==> src/rtl/seg_scan_pkg.sv <==
// seg_scan_pkg
//   Shared definitions for the seven-segment scan controller:
//   - scan_state_e : SHOW (digit driven) / GUARD (all anodes off)
//   - clog2        : ceiling log2 with a floor of 1, used to size idx and
//                    prescaler registers
//   - DEF_NUM_DIGITS : default digit count
package seg_scan_pkg;

  typedef enum logic {
    SHOW  = 1'b0,
    GUARD = 1'b1
  } scan_state_e;

  localparam int DEF_NUM_DIGITS = 4;

  // Bits needed to hold values 0..n-1; never returns less than 1.
  function automatic int clog2(input int n);
    int r;
    r = 1;
    while ((1 << r) < n) r++;
    return r;
  endfunction

endpackage

==> src/rtl/seg_scan_ctrl_prescaler.sv <==
// scan_prescaler
//   Terminal-count counter. Counts 0..i_limit, flags o_tc while at i_limit,
//   and returns to 0 on i_clr (the owner clears it on every state change,
//   which coincides with o_tc).
// Ports
//   clk     in   board clock
//   rst     in   synchronous active-high reset
//   i_clr   in   synchronous clear (wins over counting)
//   i_limit in   W  terminal value, may change with the owner's state
//   o_cnt   out  W  current count
//   o_tc    out  1  count equals i_limit
module scan_prescaler #(
  parameter int W = 16
) (
  input  logic         clk,
  input  logic         rst,
  input  logic         i_clr,
  input  logic [W-1:0] i_limit,
  output logic [W-1:0] o_cnt,
  output logic         o_tc
);

  logic [W-1:0] r_cnt;

  always_ff @(posedge clk) begin
    if (rst || i_clr) begin
      r_cnt <= '0;
    end else begin
      r_cnt <= r_cnt + W'(1);
    end
  end

  assign o_cnt = r_cnt;
  assign o_tc  = (r_cnt == i_limit);

endmodule

==> src/rtl/seg_scan_ctrl.sv <==
// seg_scan_ctrl
//   Time-multiplexed scan controller feeding one shared seven-segment
//   decoder. Each digit is driven for SCAN_DIV cycles, followed by GUARD_CYC
//   cycles with all anodes off. New values are taken through a valid/ready
//   port into a shadow register and copied to the displayed register only at
//   frame boundaries, so a frame never shows a mix of old and new nibbles.
// Optional feature macro: LEADING_ZERO_BLANK_EN
//   When defined, leading-zero digits (all nibbles from i upward are zero,
//   i>0) keep their anode off during their slot. Timing is unchanged.
// Ports
//   clk_50M    in   board clock
//   rst        in   synchronous active-high reset
//   upd_valid  in   new display value offered
//   upd_ready  out  shadow free (= !pending)
//   upd_value  in   4*NUM_DIGITS, nibble i = digit i (digit 0 rightmost)
//   upd_dp     in   NUM_DIGITS decimal-point mask
//   digit_sel  out  NUM_DIGITS one-hot anode enable, zero = blank
//   nibble     out  4 value for the shared decoder
//   dp_out     out  decimal point for the selected digit
//   frame_done out  one-cycle pulse after each frame boundary
module seg_scan_ctrl
  import seg_scan_pkg::*;
#(
  parameter int NUM_DIGITS = DEF_NUM_DIGITS,
  parameter int SCAN_DIV   = 50000,
  parameter int GUARD_CYC  = 2
) (
  input  logic                    clk_50M,
  input  logic                    rst,
  input  logic                    upd_valid,
  output logic                    upd_ready,
  input  logic [4*NUM_DIGITS-1:0] upd_value,
  input  logic [NUM_DIGITS-1:0]   upd_dp,
  output logic [NUM_DIGITS-1:0]   digit_sel,
  output logic [3:0]              nibble,
  output logic                    dp_out,
  output logic                    frame_done
);

  localparam int IW = clog2(NUM_DIGITS);
  localparam int PW = clog2((SCAN_DIV > GUARD_CYC) ? SCAN_DIV : GUARD_CYC);

  scan_state_e             r_state;
  logic [IW-1:0]           r_idx;
  logic [4*NUM_DIGITS-1:0] r_active;
  logic [NUM_DIGITS-1:0]   r_active_dp;
  logic [4*NUM_DIGITS-1:0] r_shadow;
  logic [NUM_DIGITS-1:0]   r_shadow_dp;
  logic                    r_pending;
  logic [NUM_DIGITS-1:0]   r_digit_sel;
  logic [3:0]              r_nibble;
  logic                    r_dp_out;
  logic                    r_frame_done;

  logic [PW-1:0]           w_limit;
  logic [PW-1:0]           w_cnt;
  logic                    w_tc;
  logic                    w_last;
  logic                    w_boundary;
  logic                    w_xfer;
  logic [NUM_DIGITS-1:0]   w_blank;
  logic [NUM_DIGITS-1:0]   w_sel;

  assign w_limit = (r_state == SHOW) ? PW'(SCAN_DIV - 1) : PW'(GUARD_CYC - 1);

  // Single counter serves both states; it wraps exactly when the state flips.
  scan_prescaler #(
    .W(PW)
  ) u_prescaler (
    .clk     (clk_50M),
    .rst     (rst),
    .i_clr   (w_tc),
    .i_limit (w_limit),
    .o_cnt   (w_cnt),
    .o_tc    (w_tc)
  );

  assign w_last     = (r_idx == IW'(NUM_DIGITS - 1));
  assign w_boundary = (r_state == GUARD) && w_tc && w_last;
  assign w_xfer     = upd_valid && !r_pending;

`ifdef LEADING_ZERO_BLANK_EN
  // Scan from the most significant digit down; a digit is blank while every
  // nibble from it upward is zero. Digit 0 is never blanked.
  always_comb begin
    logic w_run;
    w_run   = 1'b1;
    w_blank = '0;
    for (int i = NUM_DIGITS - 1; i >= 0; i--) begin
      w_run = w_run && (r_active[4*i +: 4] == 4'd0);
      if (i != 0) w_blank[i] = w_run;
    end
  end
`else
  assign w_blank = '0;
`endif

  assign w_sel = w_blank[r_idx] ? '0 : (NUM_DIGITS'(1) << r_idx);

  // Scan FSM, index and registered display outputs
  always_ff @(posedge clk_50M) begin
    if (rst) begin
      r_state      <= SHOW;
      r_idx        <= '0;
      r_digit_sel  <= '0;
      r_nibble     <= '0;
      r_dp_out     <= 1'b0;
      r_frame_done <= 1'b0;
    end else begin
      r_frame_done <= w_boundary;
      if (r_state == SHOW) begin
        r_digit_sel <= w_sel;
        r_nibble    <= r_active[4*r_idx +: 4];
        r_dp_out    <= r_active_dp[r_idx];
        if (w_tc) r_state <= GUARD;
      end else begin
        // nibble/dp hold so the decoder input stays quiet while anodes are off
        r_digit_sel <= '0;
        if (w_tc) begin
          r_state <= SHOW;
          r_idx   <= w_last ? '0 : r_idx + IW'(1);
        end
      end
    end
  end

  // Update handshake: shadow capture and frame-aligned copy to active.
  // A transfer only happens while pending=0, so it can never collide with a
  // copy (which needs pending=1); a same-cycle boundary copies nothing.
  always_ff @(posedge clk_50M) begin
    if (rst) begin
      r_pending   <= 1'b0;
      r_shadow    <= '0;
      r_shadow_dp <= '0;
      r_active    <= '0;
      r_active_dp <= '0;
    end else if (w_xfer) begin
      r_shadow    <= upd_value;
      r_shadow_dp <= upd_dp;
      r_pending   <= 1'b1;
    end else if (w_boundary && r_pending) begin
      r_active    <= r_shadow;
      r_active_dp <= r_shadow_dp;
      r_pending   <= 1'b0;
    end
  end

  assign upd_ready  = !r_pending;
  assign digit_sel  = r_digit_sel;
  assign nibble     = r_nibble;
  assign dp_out     = r_dp_out;
  assign frame_done = r_frame_done;

endmodule

==> config.mk <==
export PLATFORM = ihp-sg13g2
export DESIGN_NAME = seg_scan_ctrl
export DESIGN_NICKNAME = d
export VERILOG_FILES = /design/src/rtl/seg_scan_pkg.sv /design/src/rtl/seg_scan_ctrl_prescaler.sv /design/src/rtl/seg_scan_ctrl.sv
export SDC_FILE = /design/constraint.sdc
export NUM_CORES = 1
export LEC_CHECK = 0
export ABC_AREA = 0
export BUFFER_PORTS_ARGS = -buffer_cell sg13g2_buf_2
export CAP_MARGIN = 20
export CORE_UTILIZATION = 50
export DETAILED_ROUTE_END_ITERATION = 7
export GPL_TIMING_DRIVEN = 0
export PLACE_DENSITY_LB_ADDON = 0.15
export REMOVE_ABC_BUFFERS = 1
export SLEW_MARGIN = 20
export SYNTH_ARGS = -nofsm -noshare
export SYNTH_HDL_FRONTEND = slang
export SYNTH_SLANG_ARGS = --single-unit
==> constraint.sdc <==
create_clock -name clk_50M -period 1.2 [get_ports clk_50M]
set_clock_uncertainty 0.05 [all_clocks]
set_input_delay 0.36 -clock clk_50M [delete_from_list [all_inputs] [get_ports clk_50M]]
set_output_delay 0.36 -clock clk_50M [all_outputs]
set_load 0.1 [all_outputs]
==> Yosys cells after proc, flatten, opt, wreduce, memory -nomap -nowiden <==
Cells that the tools add are included.
Widths: inputs -> output; s select.
{ "totals": {"elab_cells": 41, "regBits": 70, "input_bits": 23, "output_inout_bits": 11} }
{ "op_classes": {"eq_ne": 2, "magnitude_cmp": 1, "n_bitwise": 1, "reduce_logical": 10, "shift": 2, "mux": 11, "add_sub_neg": 2} }
{ "ops": {"columns": ["op", "n"], "rows": [
  ["$add 16x1->16 const B", 1],
  ["$eq 16x16->1", 1],
  ["$mux 16", 1],
  ["$shiftx 16x5->4", 1],
  ["$mux 1", 7],
  ["$bmux 1 s2", 2],
  ["$logic_and 1x1->1", 4],
  ["$reduce_and 2->1", 2],
  ["$shl 1x2->4 const A", 1],
  ["$lt 2x3->1 const B", 1],
  ["$reduce_or 3->1", 1],
  ["$add 2x1->2 const B", 1],
  ["$eq 2x2->1 const B", 1],
  ["$mux 2", 1],
  ["$reduce_bool 2->1", 1],
  ["$logic_not 1->1", 1],
  ["$logic_or 1x1->1", 1],
  ["$not 1->1", 1]
]} }

==> Longest topological paths before layout <==
Gate-level depths: netlist of run 1.
{ "logic_depth": {"word_depth": 7, "mapped_depth": 6, "depth_no_buf": 4} }

==> Modules after synthesis <==
Synthesis of run 1 repeated with hierarchy kept, for this count alone.
{ "unflattened": {"hier_cells": 336, "area_unflattened_um2": 6270.6} }
{ "by_module_without_submodules": {"columns": ["module", "cells_each", "instances", "area_per_inst_um2", "seq_area_each_um2"], "rows": [
  ["seg_scan_ctrl", 236, 1, 4577.7, 2645.4],
  ["scan_prescaler", 100, 1, 1692.8, 783.8]
]} }

==> Worst setup path after synthesis of run 1 <==
OpenSTA, ideal clock, no wires.
{ "synth_path": {"path_type": "reg-to-reg", "start": "reg u_prescaler.r_cnt[6] (netlist: u_prescaler.o_cnt[6])", "end": "reg u_prescaler.r_cnt[15] (netlist: u_prescaler.o_cnt[15])", "path_slack_ns": 0.026, "setup_ns": 0.138, "path_buffers": 0, "synth_period_minus_slack_ns": 1.174, "required_time_ns": 1.012, "stages_incl_launch_ff": 5, "arrival_time_ns": 0.986, "cell_sequence": "dfrbpq_1 -> nand4_1 -> or4_1 -> or3_1 -> a221oi_1"} }
{ "synth_between": {"elab_chain_len": 2, "word_cells_on_any_way": 3, "cone_classes": "1 x add/sub; 1 x eq/ne; 1 x reduce/logical"} }
{ "synth_rtl": {"columns": ["element", "line", "text"], "rows": [
  ["start, declared", "seg_scan_ctrl_prescaler.sv:23", "logic [W-1:0] r_cnt;"],
  ["start signal, assigned", "seg_scan_ctrl_prescaler.sv:29", "r_cnt <= r_cnt + W'(1);"],
  ["branches (longest 2 deep; another with $add 16x1->16)", null, null]
]} }
Parallel ways; which one is timed is not known.
A chain may end at the register's enable or synchronous reset.

==> Final worst setup path of run 1 <==
Ends and elaborated chain as after synthesis.

==> flow_summary.ini, run 1 <==
[critical_path]
cp_cell_sequence = nor4_2 -> buf_1 -> nand4_1 -> buf_1 -> buf_1 -> buf_1 -> buf_1 -> buf_1 -> nand2_1 -> a221oi_1
cp.arrival_ns = 1.45
crit_family = buffers and inverters
cpMostUsedCell = buf_1
critPathMaxStageDelay_ns = 0.20
startpoint_type = register
slowest_stage = dfrbpq_2
crit_type = reg -> reg
cp_num_buf_inv = 6
crit_fanout = 4
required_ns = 1.36
end_kind = register

[sta]
hold_viol_final = 0
finalWorstSetupSlack_ns = -0.09662
drv_fanout = 1
tightestPinTransition_ns = 0.2324
rsz0062_at_grt = true
max_freq_mhz = 771.2
whs_ns = 0.1396
period_needed_ns = 1.297
setup-violations-final = 38
finalMaxSlewViolations = 0
relSlewSlack = 0.9073
fin_crit_sh = 1.081

[clock_network]
clk_pin_slew_worst_paths_ns = 0.03
root_buffer = buf_4
cts_tree = done
cts-htree-levels = 4
cts_sinks = 70
cts_made_buffers = 17
postCtsHoldBufs = 0
clock_path_buffers = 2
insertion_delay_ns = 0.34

[die]
n_tap_cell = 0
die_h_um = 145.5
io_pins = 34
die_w_um = 145.5
initial_core_util = 0.5243
die-area_um2 = 21160
rows = 28
coreArea_um2 = 11630

[power]
power_frac_comb = 0.034
pwr-share-seq = 0.635
p_int_mw = 4.301
power.switching_mw = 0.7952
power_frac_clock = 0.330
cellPowerDensity_nw_per_um2 = 633.9
p_leak_nw = 276.3
ir_worst_vdd_mv = 9.055
p_total_mw = 5.096
p_sw_frac = 0.1560

[synthesis]
ys_types = 29
synthCells = 343
synth_comb_area_leader = simple AND/OR/NAND/NOR gates
synthMuxAreaShare = 0.03421
synth_compound_area_frac = 0.1095
ys_seq_elements = 70
yosys.area_share.xor_xnor = 0.03331
yosys.area_share.simple = 0.2103
avgSynthCellArea_um2 = 17.78
synthesis.area_um2 = 6100
yosys_warnings = 1
yosysSeqAreaShare = 0.5622

[routing]
ant_nets = 0
vias_per_cell = 5.798
first_pass_iters = 4
vias = 2986
wirelength_um = 12430
wl_per_cell_um = 24.13
first_iter_violations = 265
drcViolationCount = 0

[status]
outcome = finished with violations
violations = fanout limit, setup timing

[layout]
nets = 530
area_growth_pct = 31.80
final_common_cell = tiehi
fin_area_um2 = 8040
utilization = 0.6910
antenna_cells = 0
layout_common_cells = tiehi, nand2_1, dfrbpq_1
layout.cells.non_filler = 515
drive_above_1_share = 0.2097

[placed_design]
dp_hpwl_um = 8070
port_buffers = 33
placed_cell_area_um2 = 6942
dp_cells = 457
place.gp.congestion = 0.4648

[global_route]
grt_pass1_wl_um = 18810
grt_overflow = 0
grt_use_total = 0.07885
antenna_found_initial = 0
grt_pass1_vias = 2958
grt_max_degree = 17

[hold_path]
hp-class = in -> reg

[job]
cap_viol_max_count = 0
## through the flow
| stage | setup WS [ns] | TNS (ns) |
|---|---|---|
| after floorplan | -0.4344 | -11.01 |
| after global placement | -0.9713 | -31.92 |
| after detailed placement | -0.3442 | -10.82 |
| after CTS | 0.0001409 | 0 |
| after global routing | -0.1602 | -3.779 |
| final | -0.09662 | -1.619 |
## final timing paths
kind / end / start / slack [ns] / depth (start not counted)
worst min register to register: digit_sel[1] / r_idx[1] / 0.23 / 1
worst max register to register: u_prescaler.o_cnt[15] / u_prescaler.o_cnt[6] / -0.1 / 10
worst min-delay path: r_shadow[3] / upd_value[3] / 0.14 / 3
worst max-delay path: u_prescaler.o_cnt[15] / u_prescaler.o_cnt[6] / -0.1 / 10
## power groups by stage
stage          Sequential [mW]  Combinational, mW  Clock [mW]
6_report                  3.24              0.175        1.68
5_1_grt                   3.24              0.197        1.82
4_1_cts                   3.23              0.166        1.71
3_5_place_dp              3.26              0.160           0
3_3_place_gp              3.26              0.143           0
2_1_floorplan             3.26             0.0771           0
## cell type report
| cell class | count | area (um2) |
|---|---|---|
| clock buffers | 17 | 391.9 |
| repair buffers | 106 | 1138 |
| inverters | 7 | 39.92 |
| fillers | 533 | 3594 |
| tie cells | 70 | 508.0 |
| flip-flops and latches | 70 | 3456 |
| clock inverters | 10 | 54.43 |
| multi-input cells | 235 | 2451 |
## cell families after synthesis
| family | count (synthesis) |
|---|---|
| other | 1 |
| AOI/OAI and AO/OA | 72 |
| and+or+nand+nor | 143 |
| DFF | 70 |
| muxes | 6 |
| buffers and inverters | 37 |
| xor gates and xnor gates | 14 |
## metal layers
| layer | track usage | vias to the layer above | wire length [um] |
|---|---|---|---|
| Metal4 | 0.001090 | 2 | 655 |
| Metal1 | - | 1544 | - |
| Metal3 | 0.1166 | 120 | 5115 |
| Metal5 | 0 | - | 15 |
| Metal2 | 0.2095 | 1320 | 6638 |
## what timing repair did
| item | 4_1_cts | 5_1_grt |
|---|---|---|
| setup buffers | 23 | 11 |
| setup endpoints to repair | 41 | 45 |
| pin swaps | 18 | 21 |
| gates resized for setup | 50 | 39 |
## worst register-to-register path: stages (launching register included)
cell and delay, ns:
dfrbpq_2 0.20, nor4_2 0.16, buf_1 0.11, nand4_1 0.16, buf_1 0.11, buf_1 0.06, buf_1 0.07, buf_1 0.06
buf_1 0.06, nand2_1 0.05, a221oi_1 0.07
## state kept, by name, summed over array words and instances, names as in the netlist
register	cells
r_active	16
r_shadow	16
u_prescaler.o_cnt	16
digit_sel	4
nibble	4
r_active_dp	4
r_shadow_dp	4
r_idx	2
dp_out	1
frame_done	1
r_pending	1
r_state	1
## cells in the mapped netlist (all sizes together)
cell | instances | area, um2
nor4 | 6 | 76.20
nand2 | 59 | 428.2
xor2 | 6 | 87.09
o21ai | 22 | 199.6
or3 | 2 | 25.40
and2 | 1 | 9.072
dfrbpq | 70 | 3429
a221oi | 1 | 14.52
mux4 | 5 | 190.5
tiehi | 1 | 7.258
nor3 | 20 | 181.4
or4 | 2 | 29.03
nand2b | 2 | 18.14
buf | 30 | 263.1
and4 | 3 | 43.55
nor2 | 10 | 72.58
mux2 | 1 | 18.14
inv | 7 | 38.10
and3 | 1 | 12.70
nand4 | 28 | 304.8
nor2b | 4 | 36.29
a21o | 1 | 12.70
nand3 | 5 | 45.36
xnor2 | 8 | 116.1
a21oi | 48 | 440.9
Power figures use the tool's default switching activity.
==> inputs of run 2 (changes only) <==
- CORE_UTILIZATION: 50 -> 53
==> run 2 against run 1 <==
Effect of this change:
- the flow still finishes with violations (fanout limit, setup timing)
- via count down 0.77%
- setup slack worse by 0.010 ns
- combinational power is essentially flat
- critical endpoint is now r_active_dp[2]
- largest cell class unchanged
- sequential share of layout area down 0.90 points
- worst hold slack improved by 0.0061 ns
- count of clock-buffer cells in the layout is the same
- register-to-register slack barely moved
- critical path type unchanged
- fmax decreased by 0.79%
- power barely moved
- wire length down 2.5%
- cell area grew 2.2%
- non-clock buffer count up 4
==> flow_summary.ini, run 2 (synthesized netlist as in run 1, its figures left out) <==
[status]
outcome = finished with violations
violations = fanout limit, setup timing

[sta]
fin_crit_sh = 1.089
period_needed_ns = 1.307
drv_fanout = 1
setup-violations-final = 34
relSlewSlack = 0.9026
hold_viol_final = 0
finalWorstSetupSlack_ns = -0.1070
finalMaxSlewViolations = 0
rsz0062_at_grt = true
max_freq_mhz = 765.1
tightestPinTransition_ns = 0.2443

[power]
p_int_mw = 4.304
pwr-share-seq = 0.635
power_frac_clock = 0.330
p_leak_nw = 247.0
ir_worst_vdd_mv = 6.915
power_frac_comb = 0.035
p_sw_frac = 0.1552
cellPowerDensity_nw_per_um2 = 619.9
power.switching_mw = 0.7908
p_total_mw = 5.095

[clock_network]
clk_pin_slew_worst_paths_ns = 0.03
cts-htree-levels = 4
cts_made_buffers = 17
root_buffer = buf_4
cts_sinks = 70
cts_tree = done
clock_path_buffers = 2
insertion_delay_ns = 0.33

[die]
die-area_um2 = 20240
rows = 28
die_w_um = 142.3
n_tap_cell = 0
io_pins = 34
die_h_um = 142.3
coreArea_um2 = 11280
initial_core_util = 0.5409

[routing]
wirelength_um = 12110
ant_nets = 0
vias_per_cell = 5.709
vias = 2963
drcViolationCount = 0
first_pass_iters = 4
first_iter_violations = 236
wl_per_cell_um = 23.33

[critical_path]
startpoint_type = register
r2r_start = u_prescaler.o_cnt[9]
end_kind = register
reg2regPathDepth = 7
required_ns = 1.36
cp.arrival_ns = 1.47
r2r-end = r_active_dp[2]
crit_fanout = 8
crit_type = reg -> reg
r2r_slack_ns = -0.11

[global_route]
grt_use_total = 0.08160
grt_pass1_wl_um = 18400
grt_overflow = 0
antenna_found_initial = 0
grt_max_degree = 17
grt_pass1_vias = 2956

[placed_design]
port_buffers = 33
place.gp.congestion = 0.4647
dp_hpwl_um = 8036

[job]
cap_viol_max_count = 0

[layout]
antenna_cells = 0
fillers = 501
utilization = 0.7288
nets = 534
area_growth_pct = 34.74
final_common_cell = tiehi
layout_common_cells = tiehi, nand2_1, dfrbpq_1
drive_above_1_share = 0.2216

[hold_path]
hp-class = in -> reg
min_path_cells = 3
holdPathEnd = r_shadow[7]
min_from = upd_value[7]
-- run 2: layer usage --
layer	up-vias	GRT usage	routed length (um)
Metal5	-	0	0
Metal4	0	0.001388	670
Metal3	90	0.1192	4593
Metal2	1322	0.2174	6845
Metal1	1551	-	-
-- run 2: area by class of cell --
class / instances / area, um2 / share of cell area
flip-flops and latches: 70 / 3460 / 0.4210
multi-input cells: 235 / 2468 / 0.3002
repair buffers: 110 / 1297 / 0.1578
tie cells: 70 / 508.0 / 0.06181
clock buffers: 17 / 391.9 / 0.04768
clock inverters: 10 / 54.43 / 0.006623
inverters: 7 / 39.92 / 0.004857
-- run 2: repair_timing --
item | CTS | global route
pin swaps | 16 | 59
hold buffers | 0 | 0
resized for setup | 54 | 49
setup endpoints to repair | 40 | 45
setup buffers | 17 | 22
-- run 2: power by group through the flow --
stage,logic (mW),registers [mW],clock network [mW]
floorplan,0.0771,3.26,0
global placement,0.140,3.26,0
detailed placement,0.158,3.26,0
CTS,0.164,3.23,1.70
global route,0.200,3.24,1.81
finish,0.178,3.24,1.68
-- run 2: critical path, stage by stage (launching register included) --
cell and delay (ns):
dfrbpq_2 0.20, nor4_2 0.22, nand4_1 0.18, buf_2 0.14, buf_8 0.09, buf_16 0.07
o21ai_1 0.13, a21oi_1 0.09
-- run 2: metrics by stage --
stage	setup slack [ns]	TNS [ns]	std cells	hold slack, ns	area (um2)
2_1_floorplan	-0.4344	-11.01	382	0.2212	6338
3_3_place_gp	-0.9464	-29.95	415	0.2376	6637
3_5_place_dp	-0.3407	-10.95	457	0.2150	6942
4_1_cts	0.003550	0	498	0.1305	7709
5_1_grt	-0.1860	-4.068	519	0.1173	8219
6_report	-0.1070	-1.272	519	0.1457	8219
-- run 2: how the worst max path moves through the flow --
| stage | start | end | slack (ns) | depth (start not counted) |
|---|---|---|---|---|
| global route | u_prescaler.o_cnt[9] | r_active_dp[2] | -0.19 | 7 |
| CTS | r_idx[1] | r_active_dp[2] | 0.004 | 7 |
| floorplan | u_prescaler.o_cnt[6] | r_idx[0] | -0.43 | 4 |
| finish | u_prescaler.o_cnt[9] | r_active_dp[2] | -0.11 | 7 |
| detailed placement | r_state | u_prescaler.o_cnt[8] | -0.34 | 7 |
| global placement | r_idx[0] | r_active[15] | -0.95 | 4 |
==> inputs of run 3 (changes only) <==
--- a/config.mk
+++ b/config.mk
@@ -18,2 +18,3 @@
 export SYNTH_HDL_FRONTEND = slang
+export SYNTH_HIERARCHICAL = 1
 export SYNTH_SLANG_ARGS = --single-unit
==> constraint.sdc (replaced) <==
create_clock -name clk_50M -period 1.2 [get_ports clk_50M]
set_clock_uncertainty 0.05 [all_clocks]
set_input_delay 0.18 -clock clk_50M [delete_from_list [all_inputs] [get_ports clk_50M]]
set_output_delay 0.18 -clock clk_50M [all_outputs]
set_load 0.1 [all_outputs]
==> run 3 against run 2 <==
Effect of this change:
- the flow still finishes with violations (fanout limit, setup timing)
- area after synthesis grew 2.8%
- non-clock buffer count shrank 16
- synthesized cell count shrank 2.0%
- sequential share of layout area grew 0.10 points
- critical endpoint is now r_active[9]
- largest cell class unchanged
==> flow_summary.ini, run 3 <==
[routing]
ant_nets = 0
first_pass_iters = 4
wirelength_um = 9804
routed.top_layer = Metal4
first_iter_violations = 86
metal2_length_um = 5657
vias_per_cell = 5.025
vias = 2568
wl_metal3_um = 3956
wl_per_cell_um = 19.19
metal4_length_um = 189
drcViolationCount = 0

[layout]
final_common_cell = tiehi
area_growth_pct = 29.66
layout_common_cells = tiehi, dfrbpq_1, nand2_1
antenna_cells = 0
drive_above_1_share = 0.1233
nets = 526

[global_route]
grt_max_degree = 17
grt_use_total = 0.07179
grt_pass1_wl_um = 16550
grt_overflow = 0
grt_pass1_vias = 2798
antenna_found_initial = 0

[sta]
period_needed_ns = 1.542
hold_viol_final = 0
tightestPinTransition_ns = 0.3299
fin_crit_sh = 1.285
max_freq_mhz = 648.5
finalMaxSlewViolations = 0
drv_fanout = 1
finalWorstSetupSlack_ns = -0.3419
relSlewSlack = 0.8684
whs_ns = 0.2091
rsz0062_at_grt = true
setup-tns-final_ns = -9.260
setup-violations-final = 40

[power]
ir_worst_vdd_mv = 7.527
cellPowerDensity_nw_per_um2 = 631.3
p_leak_nw = 257.2

[die]
die_w_um = 143.8
coreArea_um2 = 11480
die-area_um2 = 20670
n_tap_cell = 0
rows = 28
die_h_um = 143.8
initial_core_util = 0.5461
io_pins = 34

[critical_path]
required_ns = 1.36
crit_fanout = 8
critPathMaxStageDelay_ns = 0.20
crit_family = simple AND/OR/NAND/NOR gates
startpoint_type = register
end_kind = register
cp_num_buf_inv = 4
cp.arrival_ns = 1.70
cp_cell_sequence = inv_4 -> buf_16 -> xnor2_1 -> nand4_1 -> nor4_2 -> nand3_1 -> nor3_2 -> buf_8 -> buf_16 -> mux2_1
slowest_stage = dfrbpq_2
cpMostUsedCell = buf_16
crit_type = reg -> reg

[clock_network]
root_buffer = buf_4
clk_pin_slew_worst_paths_ns = 0.03
cts_made_buffers = 17
cts_sinks = 70
cts-htree-levels = 4
cts_tree = done
clock_path_buffers = 2
insertion_delay_ns = 0.33

[status]
violations = fanout limit, setup timing
outcome = finished with violations

[placed_design]
dp_hpwl_um = 7136
pre_cts_slack_ns = -1.270
port_buffers = 33
place.gp.congestion = 0.4545

[synthesis]
yosys.area.top_type_share = 0.5469
synth_area_leader_cell = dfrbpq_1
ys_types = 27
ys.flop_type = dfrbpq_1
ys_seq_elements = 70
synthCells = 336
synth_area_leaders = dfrbpq_1, xnor2_1, nand2_1, nor2b_1, mux2_1
yosysMostFrequentCell = dfrbpq_1
yosys_warnings = 4
yosys-top-cells-count = dfrbpq_1, nand2_1, nor2b_1
yosysSeqAreaShare = 0.5469
synthesis.area_um2 = 6271
avgSynthCellArea_um2 = 18.66

[job]
cap_viol_max_count = 0

[hold_path]
hp-class = in -> reg
run 3: cell types whose count changed after synthesis, moves of 4 or more:
cell / before / now
buf_1: 21 / 13
nor2b_1: 4 / 41
a21oi_1: 47 / 26
nand2_1: 59 / 55
buf_2: 7 / 2
o21ai_1: 22 / 1
mux2_1: 1 / 20
nor2_1: 10 / 21
xnor2_1: 8 / 30
nor3_1: 20 / 8
nand4_1: 28 / 7
run 3: cell families (layout without fill, tap and decap cells):
kind of cell / after synthesis / count (layout) / synth area share
buffers and inverters: 29 / 129 / 0.04659
XOR/XNOR: 33 / 33 / 0.07639
multiplexers: 25 / 25 / 0.08825
other: 3 / 78 / 0.003472
AO/OA/AOI/OAI: 27 / 27 / 0.03906
flip-flops: 70 / 70 / 0.5469
AND/OR/NAND/NOR: 149 / 149 / 0.1994
run 3: repair_timing:
item	CTS	global route
gates resized for setup	22	1
cloned	0	0
pin swaps	4	4
setup buffers	13	0
hold endpoints to repair	20	1
setup endpoints to repair	41	41
hold buffers	20	1
run 3: cell type report:
class | instances | area (um2)
sequential | 70 | 3431
fill | 533 | 3351
multi-input combinational | 234 | 2538
timing repair buffer | 94 | 1100
tie | 78 | 566.1
clock buffer | 17 | 391.9
clock inverter | 10 | 54.43
inverter | 8 | 48.99
run 3: stage by stage:
step                cell area [um2]  utilization  std cells  power, mW
floorplan                      6566            -        390      3.364
global placement               6866       0.5980        423      3.429
detailed placement             7105       0.6188        456      3.452
CTS                            8114       0.7067        513      5.161
global route                   8130       0.7081        511      5.308
finish                         8130       0.7081        511      5.133
run 3: per-layer routing:
metal | GRT usage | up-vias
Metal5 | 0 | -
Metal4 | 0.001357 | 0
Metal3 | 0.1092 | 35
Metal2 | 0.1855 | 1102
Metal1 | - | 1431
run 3: where the power goes:
part           switching (mW)  total, mW  internal (mW)
clock                   0.637       1.67           1.03
combinational           0.128      0.238          0.110
sequential             0.0186       3.23           3.21
run 3: path summary, 6_finish.rpt:
check             slack [ns]  depth (start not counted)     start              to
hold reg to reg         0.24                          1  r_idx[0]    digit_sel[2]
setup reg to reg       -0.34                         10   r_state     r_active[9]
setup / recovery       -0.34                         10   r_state     r_active[9]
hold / removal          0.21                          4       rst  r_shadow_dp[3]
run 3: tightest hold or removal path, stage by stage:
cell and delay [ns]:
buf_2 0.05, buf_1 0.13, buf_1 0.15, a21oi_1 0.05
